`src/rtl/muldiv_unit.sv`:
```
// Iterative 32x32 MULT/MULTU/DIV/DIVU engine; result 33 cycles after the start edge, done pulse with hi/lo.
// No backpressure: start is ignored while busy, accepted again in the done cycle.
module muldiv_unit (
    input  logic        clk,
    input  logic        rst,
    input  logic        start,
    input  logic [1:0]  op,
    input  logic [31:0] a,
    input  logic [31:0] b,
    output logic        busy,
    output logic        done,
    output logic [31:0] hi,
    output logic [31:0] lo
);

    typedef enum logic [1:0] {
        IDLE = 2'd0,
        CALC = 2'd1,
        FIX  = 2'd2
    } state_t;

    state_t      state_q, state_d;
    logic [4:0]  cnt_q, cnt_d;
    logic        is_div_q, is_div_d;
    logic        neg_res_q, neg_res_d;
    logic        neg_rem_q, neg_rem_d;
    logic [31:0] a_raw_q, a_raw_d;
    logic [31:0] mag_b_q, mag_b_d;
    logic [63:0] acc_q, acc_d;
    logic [31:0] hi_q, hi_d;
    logic [31:0] lo_q, lo_d;
    logic        done_q, done_d;

    logic        in_signed, a_neg, b_neg;
    logic [31:0] mag_a_in, mag_b_in;
    logic [32:0] mul_sum;
    logic [63:0] acc_mul;
    logic [31:0] rem_lo, rem_diff, rem_next;
    logic        rem_ge;
    logic [63:0] acc_div;
    logic [63:0] prod_fix;

    assign in_signed = ~op[0];
    assign a_neg     = in_signed & a[31];
    assign b_neg     = in_signed & b[31];
    assign mag_a_in  = a_neg ? (~a + 32'd1) : a;
    assign mag_b_in  = b_neg ? (~b + 32'd1) : b;

    // Shift-add: multiplier sits in acc[31:0] and is consumed LSB first.
    assign mul_sum = {1'b0, acc_q[63:32]} + (acc_q[0] ? {1'b0, mag_b_q} : 33'd0);
    assign acc_mul = {mul_sum, acc_q[31:1]};

    // Restoring step; a set acc[63] means the shifted remainder already exceeds any divisor.
    assign rem_lo   = {acc_q[62:32], acc_q[31]};
    assign rem_diff = rem_lo - mag_b_q;
    assign rem_ge   = acc_q[63] | (rem_lo >= mag_b_q);
    assign rem_next = rem_ge ? rem_diff : rem_lo;
    assign acc_div  = {rem_next, acc_q[30:0], rem_ge};

    assign prod_fix = neg_res_q ? (~acc_q + 64'd1) : acc_q;

    always_comb begin
        state_d   = state_q;
        cnt_d     = cnt_q;
        is_div_d  = is_div_q;
        neg_res_d = neg_res_q;
        neg_rem_d = neg_rem_q;
        a_raw_d   = a_raw_q;
        mag_b_d   = mag_b_q;
        acc_d     = acc_q;
        hi_d      = hi_q;
        lo_d      = lo_q;
        done_d    = 1'b0;
        unique case (state_q)
            IDLE: begin
                if (start) begin
                    is_div_d  = op[1];
                    neg_res_d = a_neg ^ b_neg;
                    neg_rem_d = a_neg;
                    a_raw_d   = a;
                    mag_b_d   = mag_b_in;
                    acc_d     = {32'd0, mag_a_in};
                    cnt_d     = 5'd0;
                    state_d   = CALC;
                end
            end
            CALC: begin
                acc_d = is_div_q ? acc_div : acc_mul;
                cnt_d = cnt_q + 5'd1;
                if (cnt_q == 5'd31) begin
                    state_d = FIX;
                end
            end
            FIX: begin
                if (!is_div_q) begin
                    hi_d = prod_fix[63:32];
                    lo_d = prod_fix[31:0];
                end else if (mag_b_q == 32'd0) begin
                    hi_d = a_raw_q;
                    lo_d = 32'hFFFF_FFFF;
                end else begin
                    hi_d = neg_rem_q ? (~acc_q[63:32] + 32'd1) : acc_q[63:32];
                    lo_d = neg_res_q ? (~acc_q[31:0] + 32'd1) : acc_q[31:0];
                end
                done_d  = 1'b1;
                state_d = IDLE;
            end
            default: state_d = IDLE;
        endcase
    end

    always_ff @(posedge clk or negedge rst) begin
        if (!rst) begin
            state_q   <= IDLE;
            cnt_q     <= 5'd0;
            is_div_q  <= 1'b0;
            neg_res_q <= 1'b0;
            neg_rem_q <= 1'b0;
            a_raw_q   <= 32'd0;
            mag_b_q   <= 32'd0;
            acc_q     <= 64'd0;
            hi_q      <= 32'd0;
            lo_q      <= 32'd0;
            done_q    <= 1'b0;
        end else begin
            state_q   <= state_d;
            cnt_q     <= cnt_d;
            is_div_q  <= is_div_d;
            neg_res_q <= neg_res_d;
            neg_rem_q <= neg_rem_d;
            a_raw_q   <= a_raw_d;
            mag_b_q   <= mag_b_d;
            acc_q     <= acc_d;
            hi_q      <= hi_d;
            lo_q      <= lo_d;
            done_q    <= done_d;
        end
    end

    assign busy = (state_q != IDLE);
    assign done = done_q;
    assign hi   = hi_q;
    assign lo   = lo_q;

endmodule

```
`config.mk`:
```
export PLATFORM = ihp-sg13g2
export DESIGN_NAME = muldiv_unit
export DESIGN_NICKNAME = d
export VERILOG_FILES = /design/src/rtl/muldiv_unit.sv
export SDC_FILE = /design/constraint.sdc
export NUM_CORES = 1
export LEC_CHECK = 0
export BUFFER_PORTS_ARGS = -buffer_cell sg13g2_buf_2
export CORE_AREA = 20 20 280 335
export DETAILED_ROUTE_END_ITERATION = 6
export DIE_AREA = 0 0 300 355
export GPL_TIMING_DRIVEN = 0
export PLACE_DENSITY_LB_ADDON = 0.2
export REMOVE_ABC_BUFFERS = 1
export SYNTH_ARGS = -nofsm -noshare
export SYNTH_HDL_FRONTEND = slang
export SYNTH_SLANG_ARGS = --single-unit
```
`constraint.sdc`:
```
create_clock -name clk -period 3 [get_ports clk]
set_clock_uncertainty 0.15 [all_clocks]
set_input_delay 0.15 -clock clk [delete_from_list [all_inputs] [get_ports clk]]
set_output_delay 0.15 -clock clk [all_outputs]
set_load 0.01 [all_outputs]
```
# After elaboration in Yosys (flattened, before gate mapping)
# Index checks and enable logic that the tools add are counted.
# totals
regBits,203
elab_cells,62
output_inout_bits,66
input_bits,69
# op_classes
mux,20
reduce_logical,7
n_eq_ne,5
order_cmp,1
n_bitwise,10
n_addsub,8
# op_table
cell,n
$mux 32,10
$mux 64,3
$add 32x1->32 const B,4
$not 32->32,4
$pmux 64 s2,1
$add 64x1->64 const B,1
$not 64->64,1
$add 32x32->33,1
$ge 32x32->1,1
$logic_not 32->1,1
$sub 32x32->32,1
$pmux 5 s2,1
$reduce_and 2->1,3
$add 5x1->5 const B,1
$eq 5x5->1 const B,1
$mux 5,1
$mux 2,2
$ne 2x2->1 const B,2
$pmux 2 s2,1
$reduce_bool 2->1,2
$and 1x1->1,2
$eq 2x1->1 const B,1
$eq 2x2->1 const B,1
$logic_not 2->1,1
4 further kinds,4

# Logic depth before layout (Yosys ltp)
# Gate-level depths: netlist of run 1.
# logic_depth
depth_word,5
mapped_depth,19

# Worst setup path before layout of run 1
# OpenSTA, ideal clock, no wires.
# synth_timing
kind,register to register
startpoint,reg acc_q[1]
endpoint,reg hi_q[24] (netlist: hi[24])
arrival_ns,2.099
path_stages_with_launch,20
period_less_slack_ns,2.376
n_path_buf,7
required_ns,2.723
slack_ns,0.624
setup_ns,0.127
cell_sequence,dfrbpq_1 buf_4 or3_1 buf_4 or4_1 buf_4 nor4_2 nand4_1 buf_4 or4_1 buf_4 or4_1 buf_8 buf_8 nor2_2 nand3b_1 o21ai_1 nor3_1 a21oi_1 o21ai_1
# synth_between
elab_chain_cells,4
# synth_rtl
element,line,text
start: declaration,29,"logic [63:0] acc_q, acc_d;"
start signal: assignment,121,acc_q <= 64'd0;
start signal: assignment,133,acc_q <= acc_d;
$not 64->64,60,assign prod_fix = neg_res_q ? (~acc_q + 64'd1) : acc_q;
$add 64x1->64,60,
$mux 64,60,
$mux 32,95,if (!is_div_q) begin
end signal: assignment,134,hi_q <= hi_d;
end: declaration,30,"logic [31:0] hi_q, hi_d;"
# No other way between the ends.
# A chain may end at the register's enable or synchronous reset.

# Worst setup path after layout of run 1
# layout_timing
startpoint,reg acc_q[47]
endpoint,reg acc_q[53]
# layout_between
elab_chain_cells,5
word_cells_on_any_way,7
# layout_rtl
element,line,text
$ge 32x32->1,56,assign rem_ge = acc_q[63] | (rem_lo >= mag_b_q);
$or 1x1->1,56,
$mux 32,57,assign rem_next = rem_ge ? rem_diff : rem_lo;
$mux 64 (*),88,acc_d = is_div_q ? acc_div : acc_mul;
$pmux 64 s2 (*),74,unique case (state_q)
# Mark *: on every way between the ends. The rest lies on a longest branch, timed or not.

==> results of run 1 <==
==> worst reg2reg max path, stage delays in order (launching register included) <==
cell	delay, ns
sg13g2_dfrbpq_1	0.20
sg13g2_buf_2	0.15
sg13g2_buf_2	0.15
sg13g2_a221oi_1	0.19
sg13g2_o21ai_1	0.09
sg13g2_a221oi_1	0.14
sg13g2_buf_2	0.12
sg13g2_buf_1	0.11
sg13g2_a21o_1	0.14
sg13g2_o21ai_1	0.09
sg13g2_a221oi_1	0.15
sg13g2_o21ai_1	0.09
sg13g2_buf_2	0.12
sg13g2_buf_2	0.11
sg13g2_nand2_2	0.03
sg13g2_buf_1	0.13
sg13g2_buf_4	0.15
sg13g2_or4_1	0.10
sg13g2_nand4_1	0.11
sg13g2_or4_1	0.22
==> cell type report <==
cell class | instances | area (sq um)
multi-input combinational | 1784 | 18100
inverter | 108 | 613
clock buffer | 34 | 1540
fill | 5078 | 45300
timing repair buffer | 543 | 4980
sequential | 203 | 9950
==> logic make-up after synthesis <==
kind of cell	synth area share (%)
simple gates	23.9
compound gates	18.9
mux	2.60
xor+xnor	10.8
buf+inv	12.9
flops	31.0
==> sequential cells by signal, indices dropped and copies added (netlist names) <==
signal,cells
neg_res_q,1
a_raw_q,32
neg_rem_q,1
hi,32
cnt_q,5
state_q,2
lo,32
mag_b_q,32
acc_q,64
is_div_q,1
done,1
==> where the power goes <==
| group | switching (W) | internal (W) |
|---|---|---|
| clock | 0.000896 | 0.00165 |
| combinational | 0.00556 | 0.00374 |
| sequential | 0.000571 | 0.00513 |
| total | 0.00703 | 0.0105 |
==> worst paths after layout <==
check	endpoint	slack, ns	startpoint	cells after the start
max	acc_q[53]	0.15	acc_q[47]	19
min	mag_b_q[31]	0.04	op[0]	3
max reg2reg	acc_q[53]	0.15	acc_q[47]	19
min reg2reg	hi[22]	0.13	hi[22]	2
max in group asynchronous	a_raw_q[28]	1.59	rst	6
min in group asynchronous	acc_q[0]	0.33	rst	3
==> synth_stat cells (all sizes together) (35+ instances only) <==
master / count
o21ai: 340
buf: 320
nand2: 320
dfrbpq: 203
nor2: 164
xnor2: 160
a21oi: 114
inv: 108
a22oi: 93
xor2: 79
nand3: 66
nor3: 61
nand2b: 54
mux2: 46
nor2b: 42
or2: 41
a221oi: 35
==> routing by layer <==
metal / track usage [%] / up-vias
Metal3: 15.6 / 641
Metal1: - / 8759
Metal2: 24.6 / 8308
Metal5: 0 / -
Metal4: 0.888 / 4
==> metrics by stage <==
step	utilization [%]	setup TNS, ns
2_1_floorplan	-	-102.77
3_3_place_gp	37.0	-494.88
3_5_place_dp	39.8	-20.63
4_1_cts	43.3	0
5_1_grt	43.7	-0.0640
6_report	43.7	0
==> repair_timing <==
action                     in CTS  in global routing
pin swaps                      13                 18
hold endpoints to repair       71                  0
setup endpoints to repair      64                 64
setup buffers                  22                 20
resized for setup              20                 47
hold buffers                   66                  0
==> impl_metrics.tcl, run 1 <==
set metrics [dict create \
    worst_hold_path_type "in2reg" \
    post_synth_main_area_contributors "sg13g2_dfrbpq_1 (31%), sg13g2_o21ai_1 (9.6%), sg13g2_xnor2_1 (7.2%)" \
    finalWorstPathRequiredPeriod_ns 2.85 \
    post-route-period-util_pct 95.1 \
    drive_above_1_share_pct 10.1 \
    clock_path_buffers 3 \
    globalRouteTotalUtil_pct 10.0 \
    synthesis.area_sq_um 32100 \
    detailedPlacementHpwl_um 67100 \
    post_synth_inst_count 2416 \
    cpMostUsedCell "sg13g2_buf_2" \
    dpl-instance-area_sq_um 32000 \
    floorplan.die_area_sq_um 107000 \
    gpl.final_weighted_congestion 0.489 \
    critPathSlowestCell "sg13g2_or4_1" \
    floorplan.die.width_um 300 \
    status "finished with violations" \
    row_count 82 \
    cp_cell_sequence "buf_2, buf_2, a221oi_1, o21ai_1, a221oi_1, buf_2, buf_1, a21o_1, o21ai_1, a221oi_1, o21ai_1, buf_2, buf_2, nand2_2, buf_1, buf_4, or4_1, nand4_1, or4_1" \
    dp_slack_ns -0.634 \
    worstPathMaxFanout 8 \
    cp_data_required_time_ns 3.00 \
    total_power_w 0.0176 \
    worst_setup_hold_path_clk_slew_ns 0.03 \
    fmax_mhz 350 \
    cts_tree "done" \
    drt_iter0_markers 1093 \
    detailroute.via_count 17700 \
    ys_seq_elements 203 \
    via_cell_ratio 6.63 \
    hold_slack_ns 0.0414 \
    post_synth.cell_area_avg_sq_um 13.3 \
    finish.instance_area_sq_um 35200 \
    layout_overhead_on_the_synthesized_area_pct 9.53 \
    critPathArrivalTime_ns 2.85 \
    synth.lib_cells_used.distinct 41 \
    grt_antenna_before_repair 0 \
    critical-path-top-delay-family "buffers and inverters" \
    ioPinCount 135 \
    final_max_slew_viol_count 0 \
    cp-start-kind "flip-flop" \
    first_pass_grt_wire_length_um 125000 \
    power_per_cell_area_nw_per_um2 499 \
    gr-total-overflow 0 \
    fin_ws_ns 0.146 \
    max-cap-violations 0 \
    yosys_most_used_dff "sg13g2_dfrbpq_1" \
    post-synth-top-area-cell "sg13g2_dfrbpq_1" \
    net_total_in_the_final_layout 2740 \
    pins_over_their_fanout_limit 0 \
    port_buffers 134 \
    crit_path_end_kind "flip-flop" \
    via_count_of_the_first_global_routing_pass 17100 \
    ys_seq_area_share_pct 31.0 \
    ys.warnings.count 1 \
    tightestPinTransition_ns 0.655 \
    mostFrequentLayoutCell "sg13g2_o21ai_1" \
    h-tree-depth 2 \
    cp_slowest_stage_delay_ns 0.22 \
    antenna-diode-count 0 \
    post-place-cells 2535 \
    start_util_pct 39.9 \
    post_route_ant_nets 0 \
    dieHeight_um 355 \
    clkLatencyLatePin_ns 0.26 \
    rsz0062_at_grt "true" \
    numClockSinks 203 \
    violations "DRC" \
    critPathBufInv 8 \
    cellLeakagePower_nw 3000 \
    routed-wl-metal3_um 36800 \
    post-synth-top-area-fraction_pct 31.0 \
    maxUsedRoutingLayer "Metal5" \
    coreArea_sq_um 80500 \
    cts_made_buffers 31 \
    finalHoldViolations 0 \
    routed-wl-metal4_um 5690 \
    final_cells 2672 \
    pin_count_of_the_biggest_net_entering_global_routing 9 \
    vdd.ir_drop.worst_mv 14.7 \
    taps 0 \
    setup_violations 0 \
    detail_route.wirelength_um 84200 \
    routedLengthmetal2_um 41700 \
    routed_wire_length_per_instance_um 31.5 \
    criticalPathCategory "reg2reg" \
    drt_pre_antenna_iters 7 \
    post-route-drc-count 3 \
    clk_root_buffer_cell "sg13g2_buf_16" \
    slew_headroom_pct 73.9 \
    final_cell_mix "sg13g2_o21ai_1 (340), sg13g2_nand2_1 (319), sg13g2_buf_1 (292), sg13g2_dfrbpq_1 (199), sg13g2_buf_2 (170)" \
]
(Power assumes the default switching activity.)
==> run 2, diff against run 1 <==
--- a/config.mk
+++ b/config.mk
@@ -6,6 +6,8 @@
 export NUM_CORES = 1
 export LEC_CHECK = 0
 export BUFFER_PORTS_ARGS = -buffer_cell sg13g2_buf_2
+export CELL_PAD_IN_SITES_DETAIL_PLACEMENT = 2
+export CELL_PAD_IN_SITES_GLOBAL_PLACEMENT = 2
 export CORE_AREA = 20 20 280 335
 export DETAILED_ROUTE_END_ITERATION = 6
 export DIE_AREA = 0 0 300 355
==> run 2 against run 1 <==
The flow now finishes without violations; routed wire length increased by 16%; worst hold slack got worse by 0.021 ns; sequential cell count unchanged; critical path depth decreased by 1; combinational power increased by 6.3%; sequential share of layout area decreased by 0.14 points; highest routed layer unchanged; total power increased by 3.6%; via count increased by 1.2%.
==> impl_metrics.tcl, run 2 (synthesis results as in run 1) <==
set metrics [dict create \
    status "finished clean" \
    power_per_cell_area_nw_per_um2 514 \
    finalWorstPathRequiredPeriod_ns 2.90 \
    detailedPlacementHpwl_um 76200 \
    numClockSinks 203 \
    vdd.ir_drop.worst_mv 12.1 \
    post-route-period-util_pct 96.7 \
    cp_cell_sequence "buf_4, xor2_1, or3_1, nor4_2, a221oi_1, buf_2, buf_2, a21oi_2, nand2_1, a221oi_1, nand3b_1, buf_4, buf_2, buf_4, nand3_1, xnor2_1, a221oi_1, inv_1" \
    totalNegativeSetupSlack_ns 0 \
    dp_slack_ns -0.922 \
    grt_antenna_before_repair 0 \
    post_route_ant_nets 0 \
    regToRegEndpoint "acc_q[40]" \
    worst_setup_hold_path_clk_slew_ns 0.03 \
    dieHeight_um 355 \
    post-route-drc-count 0 \
    finalHoldViolations 0 \
    timing.reg2reg.setup_slack_ns 0.1 \
    drive_above_1_share_pct 10.7 \
    routed_wire_length_per_instance_um 36.3 \
    ioPinCount 135 \
    taps 0 \
    detailroute.via_count 17900 \
    total_power_w 0.0182 \
    row_count 82 \
    groute.layer.metal4.usage_pct 0.633 \
    via_cell_ratio 6.68 \
    highest_utilization_routing_layer_at_the_global_route_stage "Metal2" \
    cp_slowest_stage_delay_ns 0.24 \
    dpl-instance-area_sq_um 32000 \
    critPathBufInv 7 \
    antenna-diode-count 0 \
    drt_pre_antenna_iters 5 \
    final_max_slew_viol_count 0 \
    clkLatencyLatePin_ns 0.26 \
    drt_iter0_markers 1038 \
    clk_root_buffer_cell "sg13g2_buf_16" \
    worst_hold_path_type "in2reg" \
    pins_over_their_fanout_limit 0 \
    critPathSlowestCell "sg13g2_a221oi_1" \
    first_pass_grt_wire_length_um 143000 \
    floorplan.die.width_um 300 \
    criticalPathCategory "reg2reg" \
    final_util_pct 43.9 \
    gr-total-overflow 0 \
    start_util_pct 39.9 \
    final_cell_mix "sg13g2_o21ai_1 (340), sg13g2_nand2_1 (318), sg13g2_buf_1 (297), sg13g2_dfrbpq_1 (198), sg13g2_buf_2 (173)" \
    mostFrequentLayoutCell "sg13g2_o21ai_1" \
    cts_made_buffers 31 \
    via_count_of_the_first_global_routing_pass 18500 \
    grt_use_metal2_pct 29.1 \
    fin_ws_ns 0.0988 \
    min_delay_startpoint "op[0]" \
    largest_register_ffs 64 \
    worstPathMaxFanout 8 \
    slew_headroom_pct 74.4 \
    critical-path-top-delay-family "buffers and inverters" \
    clock_path_buffers 3 \
    max-cap-violations 0 \
    reg2regPathDepth 18 \
    setup_violations 0 \
    cts_tree "done" \
    finish.instance_area_sq_um 35400 \
    holdPathStages 4 \
    h-tree-depth 2 \
    fmax_mhz 345 \
    cp_data_required_time_ns 2.99 \
    fillers 5558 \
    ff_to_ff_start "mag_b_q[18]" \
    cellLeakagePower_nw 2930 \
    net_total_in_the_final_layout 2753 \
    critPathArrivalTime_ns 2.89 \
    worstHoldEndpoint "neg_res_q" \
    coreArea_sq_um 80500 \
    groute.layer.metal3.usage_pct 17.5 \
    gpl.final_weighted_congestion 0.486 \
    pin_count_of_the_biggest_net_entering_global_routing 9 \
    globalRouteTotalUtil_pct 11.5 \
    tightestPinTransition_ns 0.641 \
    regMostFlops "acc_q" \
    crit_path_end_kind "flip-flop" \
    port_buffers 134 \
    layout_overhead_on_the_synthesized_area_pct 10.1 \
    cp-start-kind "flip-flop" \
    detail_route.wirelength_um 97400 \
    floorplan.die_area_sq_um 107000 \
]
[run 2: cell types whose count changed in the layout (fill, tap and decap cells not counted), moves of 2 or more]
| cell | delta |
|---|---|
| sg13g2_dlygate4sd3_1 | -2 |
| sg13g2_buf_2 | +3 |
| sg13g2_buf_4 | +6 |
| sg13g2_nor4_2 | +2 |
| sg13g2_nor4_1 | -2 |
| sg13g2_buf_1 | +5 |
[run 2: tightest hold or removal path, cell delays in order]
cell and delay [ns]:
sg13g2_buf_2 0.07, sg13g2_inv_1 0.08, sg13g2_nand3_1 0.05, sg13g2_o21ai_1 0.04
[run 2: metrics by stage]
step	hold slack, ns	instances
after CTS	0.00147	2653
after global placement	0.122	2229
final	0.0205	2685
after global routing	0.00868	2685
after floorplan	0.0956	2095
after detailed placement	0.126	2534
[run 2: cell type report]
cell class | instances | area (sq um) | area share [%]
Timing Repair Buffer | 556 | 5130 | 14.5
Sequential cell | 203 | 9950 | 28.1
Multi-Input combinational cell | 1784 | 18100 | 51.3
Inverter | 108 | 617 | 1.74
Clock buffer | 34 | 1540 | 4.36
[run 2: metal layers]
layer,wire [um],share of wire [%],vias to the layer above
Metal4,4100,4.2,6
Metal2,51600,53,8718
Metal5,36,0.037,-
Metal3,41600,43,415
Metal1,-,-,8784
[run 2: worst max path at each step]
stage,end,startpoint,cells after the start,slack [ns]
after global routing,acc_q[61],acc_q[35],18,-0.04
after CTS,acc_q[35],acc_q[47],18,0.003
final,acc_q[40],mag_b_q[18],18,0.1
after detailed placement,acc_q[53],mag_b_q[18],16,-0.92
after floorplan,acc_q[0],state_q[0],4,-1.58
after global placement,acc_q[0],state_q[0],4,-4.73
[run 2: repair_timing]
| item | CTS | global route |
|---|---|---|
| gates cloned | 0 | 0 |
| endpoints found under the hold margin | 69 | 0 |
| resized for setup | 32 | 50 |
| setup buffers | 21 | 35 |
| pin swaps | 12 | 27 |
| hold buffers | 64 | 0 |
| setup endpoints to repair | 64 | 71 |
[run 2: where the power goes]
part / internal, W / switching, W
combinational: 0.00383 / 0.00606
clock: 0.00165 / 0.000907
sequential: 0.00513 / 0.000597
==> run 3, diff against run 2 <==
==> constraint.sdc (replaced) <==
create_clock -name clk -period 2.7 [get_ports clk]
set_clock_uncertainty 0.15 [all_clocks]
set_input_delay 0.135 -clock clk [delete_from_list [all_inputs] [get_ports clk]]
set_output_delay 0.135 -clock clk [all_outputs]
set_load 0.01 [all_outputs]
==> run 3 against run 2 <==
The flow now finishes with violations (setup timing); worst setup slack worse by 0.18 ns; global-route usage is 0.12 points higher; combinational power is 23% higher; largest power group unchanged; die area stayed put; first-iteration DRC count is 5.7% lower; sequential cell count stayed put; critical path type unchanged; final area is 4.7% higher; via count is 3.0% higher.
==> impl_metrics.tcl, run 3 (synthesis results as in run 1) <==
set metrics [dict create \
    floorplan.die_area_sq_um 107000 \
    via_cell_ratio 6.63 \
    net_total_in_the_final_layout 2852 \
    status "finished with violations" \
    final_cell_mix "sg13g2_o21ai_1 (340), sg13g2_buf_1 (336), sg13g2_nand2_1 (309), sg13g2_buf_2 (190), sg13g2_dfrbpq_1 (177)" \
    post_route_ant_nets 0 \
    criticalPathCategory "reg2reg" \
    dp_slack_ns -1.22 \
    cp-startpoint "acc_q[45]" \
    antenna-diode-count 0 \
    start_util_pct 39.9 \
    vdd.ir_drop.worst_mv 12.0 \
    power.switching_fraction_pct 41.1 \
    clkPwrFrac_pct 13.2 \
    final-seq-area_sq_um 9990 \
    fin_ws_ns -0.0778 \
    taps 0 \
    p_int_w 0.0127 \
    clkLatencyLatePin_ns 0.27 \
    power_per_cell_area_nw_per_um2 582 \
    multi_input_comb_area_sq_um 18300 \
    pin_count_of_the_biggest_net_entering_global_routing 9 \
    regMostFlops "acc_q" \
    slew_headroom_pct 86.0 \
    coreArea_sq_um 80500 \
    worstPathMaxFanout 7 \
    detailroute.via_count 18500 \
    pins_over_their_fanout_limit 0 \
    h-tree-depth 2 \
    largest_register_ffs 64 \
    setup_violations 18 \
    violations "setup timing" \
    drt_pre_antenna_iters 5 \
    share_of_power_burned_in_combinational_logic_pct 56.8 \
    first_pass_grt_wire_length_um 144000 \
    setup.worst_path.end "acc_q[53]" \
    gr-total-overflow 0 \
    cellLeakagePower_nw 2870 \
    finalWorstPathRequiredPeriod_ns 2.78 \
    routedLengthmetal2_um 53300 \
    floorplan.die.width_um 300 \
    routed_wire_length_per_instance_um 36.1 \
    port_buffers 134 \
    gpl.final_weighted_congestion 0.486 \
    max-cap-violations 0 \
    cp_data_required_time_ns 2.69 \
    grt_antenna_before_repair 0 \
    worst_hold_path_type "in2reg" \
    detailedPlacementHpwl_um 76200 \
    via_count_of_the_first_global_routing_pass 18800 \
    layout_overhead_on_the_synthesized_area_pct 15.3 \
    fmax_mhz 360 \
    tightestPinTransition_ns 0.352 \
    ff_to_ff_start "acc_q[45]" \
    critPathArrivalTime_ns 2.77 \
    p_seq_share_pct 30.0 \
    finalHoldViolations 0 \
    ioPinCount 135 \
    cp-start-kind "flip-flop" \
    total_switching_power_w 0.00887 \
    mostFrequentLayoutCell "sg13g2_o21ai_1" \
    dieHeight_um 355 \
    numClockSinks 203 \
    timing.reg2reg.setup_slack_ns -0.08 \
    crit_path_end_kind "flip-flop" \
    routed-wl-metal3_um 42400 \
    final_util_pct 46.0 \
    detail_route.wirelength_um 101000 \
    post-route-period-util_pct 103 \
    cts_tree "done" \
    regToRegEndpoint "acc_q[53]" \
    reg2regPathDepth 18 \
    post-route-drc-count 0 \
    row_count 82 \
    cts_made_buffers 31 \
    globalRouteTotalUtil_pct 11.7 \
    drt_iter0_markers 979 \
    routed-wl-metal4_um 4750 \
    fillers 5446 \
    clk_root_buffer_cell "sg13g2_buf_16" \
    worst_setup_hold_path_clk_slew_ns 0.03 \
    drive_above_1_share_pct 14.5 \
    rsz0062_at_grt "true" \
    final_max_slew_viol_count 0 \
    clock_path_buffers 3 \
]
run 3: changes by cell type in the layout (fill, tap and decap cells not counted), sizes merged:
cell	before	now
buf	526	622
dlygate4sd3	64	67
run 3: how the worst min path moves through the flow:
stage | from | slack (ns) | depth (start not counted) | endpoint
after floorplan | rst | 0.08 | 0 | a_raw_q[0]
after detailed placement | acc_q[12] | 0.13 | 2 | acc_q[12]
after CTS | a[5] | 0.006 | 3 | a_raw_q[5]
after global routing | a[5] | 0.02 | 3 | a_raw_q[5]
final | a[5] | 0.03 | 3 | a_raw_q[5]
after global placement | hi[20] | 0.12 | 2 | hi[20]
run 3: layer usage:
layer   share of wire (%)  vias up  GRT usage [%]
Metal1                  -     8984              -
Metal2                 53     8989           29.4
Metal3                 42      470           17.7
Metal4                4.7       14          0.725
Metal5               0.12        -              0
run 3: power groups by stage:
stage          sequential (W)  combinational, W  clock, W
6_report              0.00646            0.0122   0.00286
3_5_place_dp          0.00638            0.0102         0
3_3_place_gp          0.00753           0.00814         0
2_1_floorplan         0.00685           0.00621         0
5_1_grt               0.00657            0.0133   0.00296
4_1_cts               0.00641            0.0110   0.00285
run 3: metrics by stage:
step	std cells	setup TNS (ns)	total power (W)	cell area [sq um]	hold slack, ns
after floorplan	2095	-158.18	0.0131	28600	0.0806
after global placement	2229	-661.34	0.0157	29800	0.122
after detailed placement	2534	-52.32	0.0166	32000	0.126
after CTS	2694	-0.00422	0.0202	35600	0.00605
after global routing	2784	-5.98	0.0228	37000	0.0193
final	2784	-0.514	0.0216	37000	0.0313
run 3: worst max-delay path, cell delays in order, from the launching register on:
cell             delay [ns]
sg13g2_dfrbpq_2        0.19
sg13g2_buf_8           0.09
sg13g2_buf_16          0.07
sg13g2_nor2b_2         0.08
sg13g2_a221oi_1        0.15
sg13g2_o21ai_1         0.11
sg13g2_a221oi_1        0.15
sg13g2_buf_2           0.14
sg13g2_buf_1           0.09
sg13g2_and4_2          0.24
sg13g2_o21ai_1         0.11
sg13g2_a221oi_1        0.21
sg13g2_o21ai_1         0.15
sg13g2_buf_8           0.12
sg13g2_nand2_2         0.10
sg13g2_buf_8           0.11
sg13g2_or4_1           0.08
sg13g2_nand4_1         0.11
sg13g2_or4_1           0.21
run 3: final cells by class:
type                            instances  share of cell area [%]
Clock buffer                           34                    4.16
Inverter                              108                    1.70
Multi-Input combinational cell       1784                    49.4
Sequential cell                       203                    27.0
Timing Repair Buffer                  655                    17.7
run 3: repair_timing:
action                                  4_1_cts  5_1_grt
pin swaps                                    36       79
gates cloned                                  0        0
endpoints found under the setup margin       96       80
setup buffers                                65       96
resized for setup                           109      154
hold buffers                                 67        0
endpoints found under the hold margin        71        0
